This design was run with a modified .lib file in place of the original IHP SG13G2 PDK's. Gate delays, capacitances and power were changed (see the excerpt below), so these are not the results of the original IHP SG13G2. The PDK's .lef, .gds and wire RC files are unchanged.

### config.mk
export PLATFORM = ihp-sg13g2
export DESIGN_NAME = fwd_hazard_unit
export DESIGN_NICKNAME = d
export VERILOG_FILES = /design/src/rtl/fwd_hazard_unit.sv
export SDC_FILE = /design/constraint.sdc
export NUM_CORES = 1
export LEC_CHECK = 0
export ABC_CLOCK_PERIOD_IN_PS = 1200
export CORE_ASPECT_RATIO = 1.25
export CORE_UTILIZATION = 43
export CTS_BUF_LIST = sg13g2_buf_4 sg13g2_buf_8
export DETAILED_ROUTE_END_ITERATION = 10
export DONT_BUFFER_PORTS = 1
export LIB_FILES = /design/modified/sg13g2_stdcell_typ_1p20V_25C.lib
export PLACE_DENSITY = 0.7
export SETUP_SLACK_MARGIN = 0.4
export SKIP_LAST_GASP = 1
export SYNTH_ARGS = -nofsm -noshare
export SYNTH_HDL_FRONTEND = slang
export SYNTH_SLANG_ARGS = --single-unit
### constraint.sdc
create_clock -name clk -period 1.2 [get_ports clk]
set_input_delay 0.18 -clock clk [delete_from_list [all_inputs] [get_ports clk]]
set_output_delay 0.18 -clock clk [all_outputs]
set_load 0.02 [all_outputs]
### src/rtl/fwd_hazard_unit.sv
// Forwarding and load-use hazard unit.
// Picks the EX-stage operand sources (ALU A/B and store data) from the
// pipeline registers. Detects ID-stage load-use hazards and drives a small
// stall FSM that holds PC and IF/ID and bubbles ID/EX. A saturating counter
// of detected hazards is kept for performance debug.
module fwd_hazard_unit #(
  parameter int REG_AW     = 4,
  parameter int LOAD_STALL = 1,
  parameter int CNT_W      = 16
) (
  input  logic              clk,
  input  logic              rst,
  input  logic [REG_AW-1:0] id_rs,
  input  logic [REG_AW-1:0] id_rt,
  input  logic              id_use_rs,
  input  logic              id_use_rt,
  input  logic [REG_AW-1:0] ex_rs,
  input  logic [REG_AW-1:0] ex_rt,
  input  logic [REG_AW-1:0] ex_rd,
  input  logic              ex_is_store,
  input  logic              ex_is_load,
  input  logic [REG_AW-1:0] ex_waddr,
  input  logic              exmem_wen,
  input  logic [REG_AW-1:0] exmem_waddr,
  input  logic              exmem_is_load,
  input  logic              memwb_wen,
  input  logic [REG_AW-1:0] memwb_waddr,
  input  logic              mem_busy,
  output logic [1:0]        forwardA,
  output logic [1:0]        forwardB,
  output logic [1:0]        fwd_store,
  output logic              pc_hold,
  output logic              ifid_hold,
  output logic              idex_bubble,
  output logic [CNT_W-1:0]  stall_events
);

  typedef enum logic {
    IDLE,
    STALL
  } state_t;

  localparam logic [1:0] FWD_EXMEM = 2'b10;
  localparam logic [1:0] FWD_MEMWB = 2'b01;
  localparam logic [1:0] FWD_RF    = 2'b00;
  localparam logic [1:0] CNT_LOAD  = 2'(LOAD_STALL - 1);

  state_t     state;
  logic [1:0] cnt;
  logic       stall_q;
  logic       exmem_ok;
  logic       memwb_ok;
  logic       haz;
  logic       assist;

  // A stage is a usable source only if it writes a non-zero register; a load
  // in EX/MEM has no data yet, so it can never forward from there.
  always_comb begin
    exmem_ok = exmem_wen && (exmem_waddr != '0) && !exmem_is_load;
    memwb_ok = memwb_wen && (memwb_waddr != '0);
  end

  // Operand source selection, EX/MEM taking priority over MEM/WB.
  always_comb begin
    forwardA  = FWD_RF;
    forwardB  = FWD_RF;
    fwd_store = FWD_RF;
    if (exmem_ok && (exmem_waddr == ex_rs))      forwardA = FWD_EXMEM;
    else if (memwb_ok && (memwb_waddr == ex_rs)) forwardA = FWD_MEMWB;
    if (exmem_ok && (exmem_waddr == ex_rt))      forwardB = FWD_EXMEM;
    else if (memwb_ok && (memwb_waddr == ex_rt)) forwardB = FWD_MEMWB;
    if (ex_is_store) begin
      if (exmem_ok && (exmem_waddr == ex_rd))      fwd_store = FWD_EXMEM;
      else if (memwb_ok && (memwb_waddr == ex_rd)) fwd_store = FWD_MEMWB;
    end
  end

  // Load in ID/EX whose destination is read by the instruction in IF/ID.
  always_comb begin
    haz = ex_is_load && (ex_waddr != '0) &&
          ((id_use_rs && (id_rs == ex_waddr)) ||
           (id_use_rt && (id_rt == ex_waddr)));
  end

  // Same-cycle assist so the detection cycle itself is held; masked while
  // reset is asserted so the holds drop immediately on reset.
  always_comb begin
    assist      = (state == IDLE) && haz && !rst;
    pc_hold     = stall_q | assist;
    ifid_hold   = stall_q | assist;
    idex_bubble = stall_q | assist;
  end

  // Stall FSM: counts bubble cycles, freezes while memory is busy, and
  // tallies each accepted hazard with saturation.
  always_ff @(posedge clk or posedge rst) begin
    if (rst) begin
      state        <= IDLE;
      cnt          <= '0;
      stall_q      <= 1'b0;
      stall_events <= '0;
    end else begin
      case (state)
        IDLE: begin
          if (haz && !mem_busy) begin
            state   <= STALL;
            cnt     <= CNT_LOAD;
            stall_q <= 1'b1;
            if (stall_events != '1) stall_events <= stall_events + 1'b1;
          end
        end
        STALL: begin
          if (!mem_busy) begin
            if (cnt == 2'd0) begin
              state   <= IDLE;
              stall_q <= 1'b0;
            end else begin
              cnt <= cnt - 2'd1;
            end
          end
        end
        default: begin
          state   <= IDLE;
          stall_q <= 1'b0;
        end
      endcase
    end
  end

endmodule
### ihp-sg13g2_excerpts/config.mk
# Some lines of ihp-sg13g2/config.mk
# A value set with ?= is a default, which the design's own settings replace.
export DONT_USE_CELLS += \
sg13g2_lgcp_1 \
sg13g2_sighold \
sg13g2_slgcp_1 \
sg13g2_dfrbp_2
export CORE_MARGIN ?= 17.5
export PLACE_DENSITY ?= 0.65
export MIN_ROUTING_LAYER    ?= Metal2
export MAX_ROUTING_LAYER    ?= Metal5
### ihp-sg13g2_excerpts/tech.lef
# Some lines of ihp-sg13g2/lef/sg13g2_tech.lef
LAYER Metal1
  TYPE ROUTING ;
  DIRECTION HORIZONTAL ;
  PITCH 0.42 ;
  WIDTH 0.16 ;
END Metal1
LAYER Metal2
  TYPE ROUTING ;
  DIRECTION VERTICAL ;
  PITCH 0.48 ;
  WIDTH 0.20 ;
END Metal2
LAYER Metal3
  TYPE ROUTING ;
  DIRECTION HORIZONTAL ;
  PITCH 0.42 ;
  WIDTH 0.20 ;
END Metal3
LAYER Metal4
  TYPE ROUTING ;
  DIRECTION VERTICAL ;
  PITCH 0.48 ;
  WIDTH 0.20 ;
END Metal4
LAYER Metal5
  TYPE ROUTING ;
  DIRECTION HORIZONTAL ;
  PITCH 0.42 ;
  WIDTH 0.20 ;
END Metal5
# Some lines of ihp-sg13g2/lef/sg13g2_stdcell.lef
SITE CoreSite
  CLASS CORE ;
  SIZE 0.48 BY 3.78 ;
END CoreSite
### ihp-sg13g2_excerpts/setRC.tcl
# Some lines of ihp-sg13g2/setRC.tcl
# Resistance in kohm and capacitance in pF, per um of wire. Final timing uses extracted values instead.
set_layer_rc -layer Metal2 -resistance 2.53519E-03 -capacitance 1.69121E-04
set_layer_rc -layer Metal3 -resistance 1.54329E-03 -capacitance 1.82832E-04
set_layer_rc -layer Metal4 -resistance 6.31424E-04 -capacitance 1.66454E-04
set_layer_rc -layer Metal5 -resistance 6.84051E-04 -capacitance 8.57431E-05
set_wire_rc -signal -resistance 2.07259E-03 -capacitance 1.73072E-04
set_wire_rc -clock -resistance 2.48603E-03 -capacitance 1.44812E-04
### ihp-sg13g2_excerpts/modified/cells.lib
/* modified .lib: these are not the original PDK's values */
/* Excerpt of the modified library that the flow read. It holds, for a selection of cell families,
   the type with the most total area after synthesis. It also covers part of the worst setup path
   after layout. Some of that path's arcs have their delay table, with only the index points near
   the path's slews and loads. Where several tables fit an arc's edges, the slowest sets its delay;
   tables that set no delay on this path are left out. Further tables are examples, with their first
   few index points only. Other cells, attributes and tables are omitted. */
/* /design/modified/sg13g2_stdcell_typ_1p20V_25C.lib (modified) */
library (sg13g2_stdcell_typ_1p20V_25C) {
  delay_model : table_lookup;
  capacitive_load_unit (1,pf);
  leakage_power_unit : "1pW";
  time_unit : "1ns";
  voltage_unit : "1V";
  nom_voltage : 1.2;
  power_lut_template (POWER_7x7ds1) {
    variable_1 : input_transition_time;
    variable_2 : total_output_net_capacitance;
  }
  lu_table_template (TIMING_DELAY_7x7ds1) {
    variable_1 : input_net_transition;
    variable_2 : total_output_net_capacitance;
  }
  power_lut_template (passive_POWER_7x1ds1) {
    variable_1 : input_transition_time;
  }
  cell (sg13g2_a21o_1) {
    area : 12.7008;
    cell_leakage_power : 144.049;
    pin (X) {
      direction : "output";
      function : "((A1*A2)+B1)";
    }
    pin (A1) {
      direction : "input";
      capacitance : 0.00293499;
    }
    pin (A2) {
      direction : "input";
      capacitance : 0.00303193;
    }
    pin (B1) {
      direction : "input";
      capacitance : 0.00284216;
    }
  }
  cell (sg13g2_a22oi_1) {
    area : 10.8486;
    pin (Y) {
      direction : "output";
      function : "!((A1*A2)+(B1*B2))";
      timing () {
        related_pin : "A2";
        timing_sense : negative_unate;
        timing_type : combinational;
        when : "(A1 * B1)";
        cell_fall (TIMING_DELAY_7x7ds1) {
          index_1 ("0.0186, 0.0966");
          index_2 ("0.001, 0.0234");
          values ( \
            "0.046447, 0.137618", \
            "0.0754283, 0.173457" \
          );
        }
      }
    }
    pin (A1) {
      direction : "input";
      capacitance : 0.0033519;
    }
    pin (A2) {
      direction : "input";
      capacitance : 0.00334335;
    }
    pin (B1) {
      direction : "input";
      capacitance : 0.0032809;
    }
    pin (B2) {
      direction : "input";
      capacitance : 0.00325662;
    }
  }
  cell (sg13g2_and4_1) {
    area : 14.5152;
    cell_leakage_power : 182.291;
    pin (X) {
      direction : "output";
      function : "(A*B*C*D)";
      timing () {
        related_pin : "A";
        timing_sense : positive_unate;
        timing_type : combinational;
        cell_rise (TIMING_DELAY_7x7ds1) {
          index_1 ("0.0186, 0.0966, 0.174");
          index_2 ("0.001, 0.0234, 0.039");
          values ( \
            "0.0967155, 0.167152, 0.205885", \
            "0.122281, 0.193301, 0.231965", \
            "0.143161, 0.214961, 0.253882" \
          );
        }
      }
    }
    pin (A) {
      direction : "input";
      capacitance : 0.00265414;
    }
    pin (B) {
      direction : "input";
      capacitance : 0.00279528;
    }
    pin (C) {
      direction : "input";
      capacitance : 0.00279013;
    }
    pin (D) {
      direction : "input";
      capacitance : 0.00279905;
    }
  }
  cell (sg13g2_buf_4) {
    area : 14.5152;
    pin (X) {
      direction : "output";
      function : "A";
      timing () {
        related_pin : "A";
        timing_sense : positive_unate;
        timing_type : combinational;
        cell_rise (TIMING_DELAY_7x7ds1) {
          index_1 ("0.0186, 0.0966, 0.174");
          index_2 ("0.001, 0.0936");
          values ( \
            "0.0538557, 0.111319", \
            "0.0855471, 0.143909", \
            "0.107972, 0.168214" \
          );
        }
      }
    }
    pin (A) {
      direction : "input";
      capacitance : 0.00444258;
    }
  }
  cell (sg13g2_buf_8) {
    area : 23.5872;
    cell_leakage_power : 900.497;
    pin (X) {
      direction : "output";
      function : "A";
    }
    pin (A) {
      direction : "input";
      capacitance : 0.0102789;
    }
  }
  cell (sg13g2_dfrbpq_1) {
    area : 48.9888;
    cell_leakage_power : 464.57;
    pin (Q) {
      direction : "output";
      function : "IQ";
    }
    pin (CLK) {
      direction : "input";
      capacitance : 0.0026312;
      internal_power () {
        rise_power (passive_POWER_7x1ds1) {
          index_1 ("0.0186, 0.0966");
          values ( \
            "0.0156865, 0.0151379" \
          );
        }
      }
    }
    pin (D) {
      direction : "input";
      capacitance : 0.00134864;
    }
    pin (RESET_B) {
      direction : "input";
      capacitance : 0.00483233;
    }
    ff (IQ,IQN) {
      clear : "RESET_B'";
      clocked_on : "CLK";
      next_state : "D";
    }
  }
  cell (sg13g2_dfrbpq_2) {
    area : 50.8032;
    pin (Q) {
      direction : "output";
      function : "IQ";
      timing () {
        related_pin : "CLK";
        timing_sense : non_unate;
        timing_type : rising_edge;
        cell_fall (TIMING_DELAY_7x7ds1) {
          index_1 ("0.0186, 0.0966");
          index_2 ("0.001, 0.0468");
          values ( \
            "0.101746, 0.139793", \
            "0.124668, 0.162671" \
          );
        }
      }
    }
    pin (CLK) {
      direction : "input";
      capacitance : 0.00264011;
    }
    pin (D) {
      direction : "input";
      capacitance : 0.00135212;
    }
    pin (RESET_B) {
      direction : "input";
      capacitance : 0.00487418;
    }
    ff (IQ,IQN) {
      clear : "RESET_B'";
      clocked_on : "CLK";
      next_state : "D";
    }
  }
  cell (sg13g2_inv_1) {
    area : 5.4432;
    cell_leakage_power : 57.9629;
    pin (Y) {
      direction : "output";
      function : "!(A)";
      timing () {
        related_pin : "A";
        timing_sense : negative_unate;
        timing_type : combinational;
        cell_rise (TIMING_DELAY_7x7ds1) {
          index_1 ("0.0186, 0.0966");
          index_2 ("0.001, 0.0234");
          values ( \
            "0.0129558, 0.053485", \
            "0.025095, 0.0802488" \
          );
        }
      }
    }
    pin (A) {
      direction : "input";
      capacitance : 0.00266673;
    }
  }
  cell (sg13g2_mux2_1) {
    area : 18.144;
    cell_leakage_power : 251.266;
    pin (X) {
      direction : "output";
      function : "(!S*A0)+(S*A1)";
      timing () {
        related_pin : "A0";
        timing_sense : positive_unate;
        timing_type : combinational;
        cell_rise (TIMING_DELAY_7x7ds1) {
          index_1 ("0.0186, 0.0966, 0.174");
          index_2 ("0.001, 0.0234");
          values ( \
            "0.0505456, 0.0957274", \
            "0.0732667, 0.118661", \
            "0.0887282, 0.134694" \
          );
        }
      }
    }
    pin (A0) {
      direction : "input";
      capacitance : 0.00286397;
    }
    pin (A1) {
      direction : "input";
      capacitance : 0.00297115;
    }
    pin (S) {
      direction : "input";
      capacitance : 0.00520182;
    }
  }
  cell (sg13g2_nand2b_2) {
    area : 14.5152;
    pin (Y) {
      direction : "output";
      function : "!(!A_N*B)";
      timing () {
        related_pin : "A_N";
        timing_sense : positive_unate;
        timing_type : combinational;
        cell_fall (TIMING_DELAY_7x7ds1) {
          index_1 ("0.0186, 0.0966, 0.174");
          index_2 ("0.001, 0.0468, 0.078");
          values ( \
            "0.0976878, 0.21835, 0.29577", \
            "0.141969, 0.262892, 0.340411", \
            "0.172305, 0.294717, 0.372264" \
          );
        }
      }
    }
    pin (A_N) {
      direction : "input";
      capacitance : 0.0020457;
    }
    pin (B) {
      direction : "input";
      capacitance : 0.00522256;
    }
  }
  cell (sg13g2_nand4_1) {
    area : 10.8864;
    cell_leakage_power : 100.729;
    pin (Y) {
      direction : "output";
      function : "!(A*B*C*D)";
    }
    pin (A) {
      direction : "input";
      capacitance : 0.00267006;
    }
    pin (B) {
      direction : "input";
      capacitance : 0.00279962;
    }
    pin (C) {
      direction : "input";
      capacitance : 0.00281704;
    }
    pin (D) {
      direction : "input";
      capacitance : 0.00278939;
    }
  }
  cell (sg13g2_nor4_2) {
    area : 21.7728;
    cell_leakage_power : 195.544;
    pin (Y) {
      direction : "output";
      function : "!(A+B+C+D)";
      timing () {
        related_pin : "B";
        timing_sense : negative_unate;
        timing_type : combinational;
        cell_rise (TIMING_DELAY_7x7ds1) {
          index_1 ("0.0186, 0.0966, 0.174");
          index_2 ("0.001, 0.0468");
          values ( \
            "0.102146, 0.365961", \
            "0.126501, 0.391592", \
            "0.142353, 0.411976" \
          );
        }
      }
      internal_power () {
        related_pin : "D";
        rise_power (POWER_7x7ds1) {
          index_1 ("0.0186, 0.0966");
          index_2 ("0.001, 0.0468");
          values ( \
            "0.00698526, 0.0075947", \
            "0.00668209, 0.00714017" \
          );
        }
      }
    }
    pin (A) {
      direction : "input";
      capacitance : 0.00679548;
    }
    pin (B) {
      direction : "input";
      capacitance : 0.00674625;
    }
    pin (C) {
      direction : "input";
      capacitance : 0.00669303;
    }
    pin (D) {
      direction : "input";
      capacitance : 0.00653008;
    }
  }
  cell (sg13g2_o21ai_1) {
    area : 9.072;
    cell_leakage_power : 167.165;
    pin (Y) {
      direction : "output";
      function : "!((A1+A2)*B1)";
      timing () {
        related_pin : "A2";
        timing_sense : negative_unate;
        timing_type : combinational;
        cell_rise (TIMING_DELAY_7x7ds1) {
          index_1 ("0.0966, 0.174");
          index_2 ("0.001, 0.0234");
          values ( \
            "0.0835025, 0.239392", \
            "0.103115, 0.272455" \
          );
        }
      }
    }
    pin (A1) {
      direction : "input";
      capacitance : 0.00445045;
    }
    pin (A2) {
      direction : "input";
      capacitance : 0.00440959;
    }
    pin (B1) {
      direction : "input";
      capacitance : 0.00423671;
    }
  }
  cell (sg13g2_or4_1) {
    area : 14.5152;
    cell_leakage_power : 156.377;
    pin (X) {
      direction : "output";
      function : "(A+B+C+D)";
      timing () {
        related_pin : "A";
        timing_sense : positive_unate;
        timing_type : combinational;
        cell_rise (TIMING_DELAY_7x7ds1) {
          index_1 ("0.0186, 0.0966");
          index_2 ("0.001, 0.0234");
          values ( \
            "0.0493115, 0.100149", \
            "0.0807599, 0.131486" \
          );
        }
      }
    }
    pin (A) {
      direction : "input";
      capacitance : 0.00320893;
    }
    pin (B) {
      direction : "input";
      capacitance : 0.00309647;
    }
    pin (C) {
      direction : "input";
      capacitance : 0.00305584;
    }
    pin (D) {
      direction : "input";
      capacitance : 0.00295404;
    }
  }
  cell (sg13g2_xnor2_1) {
    area : 14.5152;
    cell_leakage_power : 245.406;
    pin (Y) {
      direction : "output";
      function : "!(A^B)";
      timing () {
        related_pin : "A";
        timing_sense : non_unate;
        timing_type : combinational;
        cell_rise (TIMING_DELAY_7x7ds1) {
          index_1 ("0.0186, 0.0966, 0.174");
          index_2 ("0.001, 0.0234, 0.039");
          values ( \
            "0.0364454, 0.124898, 0.185152", \
            "0.0548983, 0.146451, 0.206949", \
            "0.0663616, 0.165066, 0.226087" \
          );
        }
      }
      internal_power () {
        related_pin : "B";
        rise_power (POWER_7x7ds1) {
          index_1 ("0.0186, 0.0966");
          index_2 ("0.001, 0.0234, 0.039");
          values ( \
            "0.0105797, 0.0105357, 0.0102957", \
            "0.0101312, 0.0103409, 0.01029" \
          );
        }
      }
    }
    pin (A) {
      direction : "input";
      capacitance : 0.00775807;
    }
    pin (B) {
      direction : "input";
      capacitance : 0.00702187;
    }
  }
}
# results with the modified .lib
======== The excerpt's cells in the synthesized netlist ========
instances and area
  cell                           number  area of all instances (µm²)
  dfrbpq_1                       20      979.8
  xnor2_1                        27      391.9
  nor4_2                         7       152.4
  nand4_1                        9       98.0
  inv_1                          12      65.3
  and4_1                         4       58.1
  mux2_1                         3       54.4
  o21ai_1                        5       45.4
  a21o_1                         3       38.1
  buf_8                          1       23.6
  buf_4                          1       14.5
  or4_1                          1       14.5
  a22oi_1                        1       10.8
  types not in the excerpt (15)  66      693.1
  all cells                      160     2639.9

======== Worst setup path after layout, arc by arc ========
Extracted parasitics: loads include the wires, and delays are computed at the effective capacitance, not at the whole load.
launch
  path kind ............................... register to output
  launch clock arrival .................... 0.1401 ns
arcs
  cell      pins      edge in and out  input wire delay (ns)  slew at the input (ns)  output load (pF)  arc delay (ns)  arrival at the output (ns)
  dfrbpq_2  CLK -> Q  rise -> fall     0.0000                 0.0324                  0.0076            0.1112          0.2514
  nand2b_2  A_N -> Y  fall -> fall     0.0001                 0.0158                  0.0153            0.1338          0.3853
  nor4_2    B -> Y    fall -> rise     0.0001                 0.0677                  0.0044            0.1369          0.5223
  a22oi_1   A2 -> Y   rise -> fall     0.0000                 0.0962                  0.0143            0.1332          0.6555
  o21ai_1   A2 -> Y   fall -> rise     0.0002                 0.1077                  0.0056            0.1189          0.7746
  buf_4     A -> X    rise -> rise     0.0000                 0.0952                  0.0624            0.1232          0.8978
end of the path
  arrival time ............................ 0.8985 ns
  required time ........................... 1.0200 ns
  slack ................................... 0.1215 ns

# results with the modified .lib
==> key figures <==
Status
  • Status: complete, no violations

Placed design
  • DP HPWL: 4.71 mm
  • Placer Congestion: between 0.6 and 0.7
  • Post-DP Area: about 0.0027 sq mm
  • Port Buf Inserts: 0

Die
  • Chip height: 123 um
  • Well tap count: 0
  • Die Width: ~110 um
  • Rows: 22
  • Initial Util: 45.6%
  • Die area: 0.0129 sq mm
  • Core box area: 0.00579 sq mm
  • Num ports: 67

CTS
  • Clock sinks: 20
  • CTS tree: done
  • CTS Buffer Depth: 2
  • Inserted Clock Buffers: 5
  • CTS Hold Buffers Added: 0
  • CTS Root Cell: buf_4
  • Clk slew on worst S/H paths: approximately 0.030 ns
  • H-Tree Depth: 2
  • Worst-Skew Late Latency: 0.14 ns

STA
  • Tcrit/Tclk final: 89.9%
  • Clk_skew: 0.00473 ns
  • Worst Max-Slew Pin Slew: ~0.26 ns
  • Max Slew Vio Count: 0
  • Setup TNS: 0 ns
  • Final Hold Fails: 0
  • Max-slew headroom: 89.6%
  • Hold_ws: 0.105 ns
  • Setup violators final: 0
  • Pins over their fanout limit: 0
  • Fmax: 927 MHz
  • RSZ-0062 raised after global routing: true
  • Time the worst path needs with I/O delays and setup: 1.08 ns

Setup path
  • Worst Reg-to-Reg Cells: 9
  • Crit Path Class: reg -> out
  • R2R Path Start: state
  • Critical path peak fanout: 3
  • Startpoint Class: register
  • R2R Setup Slk: between 0.1 and 0.15 ns
  • CP Data Required Time: 1.02 ns
  • RR Endpoint: stall_events[1]
  • Worst path arrival time: 0.90 ns
  • Worst Setup End Kind: primary output

Drt
  • Metal4 wire length: between 150 and 200 um
  • Wire per inst: 31.9 um
  • Via count: 1206
  • Antenna-violating nets left: 0
  • WL Metal2: 3.02 mm
  • Metal3 routed WL: 2.51 mm
  • Drt pass-1 iters: 4
  • Final wirelength: 5.70 mm
  • # DRC: 0
  • 1st-iter DRT viols: 97
  • Detailed-route vias per instance: 6.74

Synthesis
  • Ys flop type: dfrbpq_1
  • Mapped cell area: around 0.0026 sq mm
  • FF+latch count, synth: 20
  • Compound-Gate Fraction of Synth Area: roughly 4.3%
  • Ys Warns: 1
  • Main combinational cell family by area after synthesis: simple AND/OR/NAND/NOR gates
  • Post-Synthesis Cells: 160
  • Distinct cell type count after synthesis: 28
  • Post-synthesis simple-gate area fraction: about 27%
  • Xor and xnor fraction of the mapped netlist area: between 20% and 30%
  • Mux contribution to synthesized area: 2.06%
  • Avg Inst Size Synth: 16.5 sq um
  • Area leader, netlist: dfrbpq_1
  • Yosys top cell area share: 37.1%
  • Ranking of synthesized cells by area: dfrbpq_1 (37%), xnor2_1 (15%), xor2_1 (9.3%)
  • Mapped Nets: 202
  • Register area share after synthesis: 37.1%

Min path
  • Hold_sp: mem_busy
  • WHS Endpoint: state
  • Hold depth: 1
  • HP Class: in -> reg

Finish
  • Nets@finish: around 220
  • Share of cells above drive strength 1: 31.3%
  • Diodes inserted: 0
  • Area Overhead vs Synth: 14.6%
  • Total of fill cells in the finished design: 316
  • Design area: 0.00302 sq mm

GRT
  • Antenna violations before repair: 0
  • Pin count of the biggest net entering global routing: 14
  • Grt ovf: 0
  • Vias in the first global route: ~1200
  • First-pass GRT wire length: 8.97 mm
  • All-Layer GR Usage: 6.29%

Power and ir drop
  • Power Dens Cells: 715 mW/mm^2
  • Peak VDD IR: 3.95 mV
  • Leakage Power: 0.273 uW

Job
  • Max cap viols: 0
flip-flops by register name, indices dropped and copies added (netlist names):
name and count:
stall_q 1, cnt 2, stall_events 16, state 1
cells by family after synthesis:
group           Yosys count
simple gates             63
xor+xnor                 44
flops                    20
buf+inv                  19
compound gates           11
mux                       3
layout make-up:
type | instances | area, sq um | area share (%)
multi-input combinational | 121 | 1650 | 54.6
inverter | 12 | 65.3 | 2.16
timing repair buffer | 19 | 229 | 7.56
clock buffer | 5 | 72.6 | 2.40
clock inverter | 2 | 10.9 | 0.360
sequential | 20 | 996 | 32.9
worst max-delay path, cell delays in order, from the launching register on:
cell      delay (ns)
dfrbpq_2        0.11
nand2b_2        0.13
nor4_2          0.14
a22oi_1         0.13
o21ai_1         0.12
buf_4           0.12
where the power goes:
group	switching [uW]	internal, uW
logic	147	142
clock network	145	178
registers	86.8	1460
routing by layer:
metal,GRT usage [%],share of wire [%],up-vias
Metal5,0,0,-
Metal4,0.0724,2.9,0
Metal3,9.42,44,35
Metal2,16.4,53,562
Metal1,-,-,609
cell usage in the layout (no fill, tap or decap):
cell type  instances
xnor2_1           27
xor2_1            17
inv_1             14
nor4_2            11
dfrbpq_1          11
nor3_2            10
nand4_1            9
dfrbpq_2           9
nand2_1            7
buf_4              7
buf_1              7
buf_2              6
o21ai_1            5
nand3_1            4
buf_8              4
nor3_1             3
and4_1             3
a21o_1             3
nand2b_1           3
mux2_1             3
nor2_2             3
and2_1             2
and2_2             2
nand2b_2           1
a22oi_1            1
a21oi_1            1
and3_2             1
and4_2             1
or4_1              1
nand3b_1           1
nor4_1             1
a21oi_2            1
how the worst max path moves through the flow:
stage | start | to | slack [ns] | cells past startpoint
5_1_grt | state | ifid_hold | 0.06 | 5
4_1_cts | state | idex_bubble | 0.08 | 5
6_report | state | idex_bubble | 0.12 | 5
3_3_place_gp | ex_is_load | stall_events[4] | 0.13 | 7
3_5_place_dp | ex_is_load | stall_events[4] | 0.09 | 7
2_1_floorplan | ex_is_load | ifid_hold | 0.04 | 6
cell usage after synthesis, drive strengths merged (2+ instances only):
cell type / count
dfrbpq: 20
nand3: 4
and4: 4
a21o: 3
and2: 4
xor2: 17
nand2b: 4
xnor2: 27
inv: 12
nor2: 3
buf: 7
nor4: 12
mux2: 3
a21oi: 2
o21ai: 5
nand2: 7
nand4: 9
nor3: 13
timing repair:
item                                    CTS  global route
gates resized for setup                  16            10
setup buffers                             6             4
endpoints found under the setup margin   29            28
hold endpoints to repair                  0             0
pin swaps                                11            12
per-stage QoR:
stage	utilization, %	setup WS, ns	total power, uW	instances
global placement	46.7	0.133	1800	162
CTS	50.9	0.0839	2160	175
detailed placement	46.7	0.0861	1820	162
finish	52.3	0.121	2160	179
global route	52.3	0.0582	2230	179
floorplan	-	0.0387	1770	160
Power figures use the tool's default switching activity.
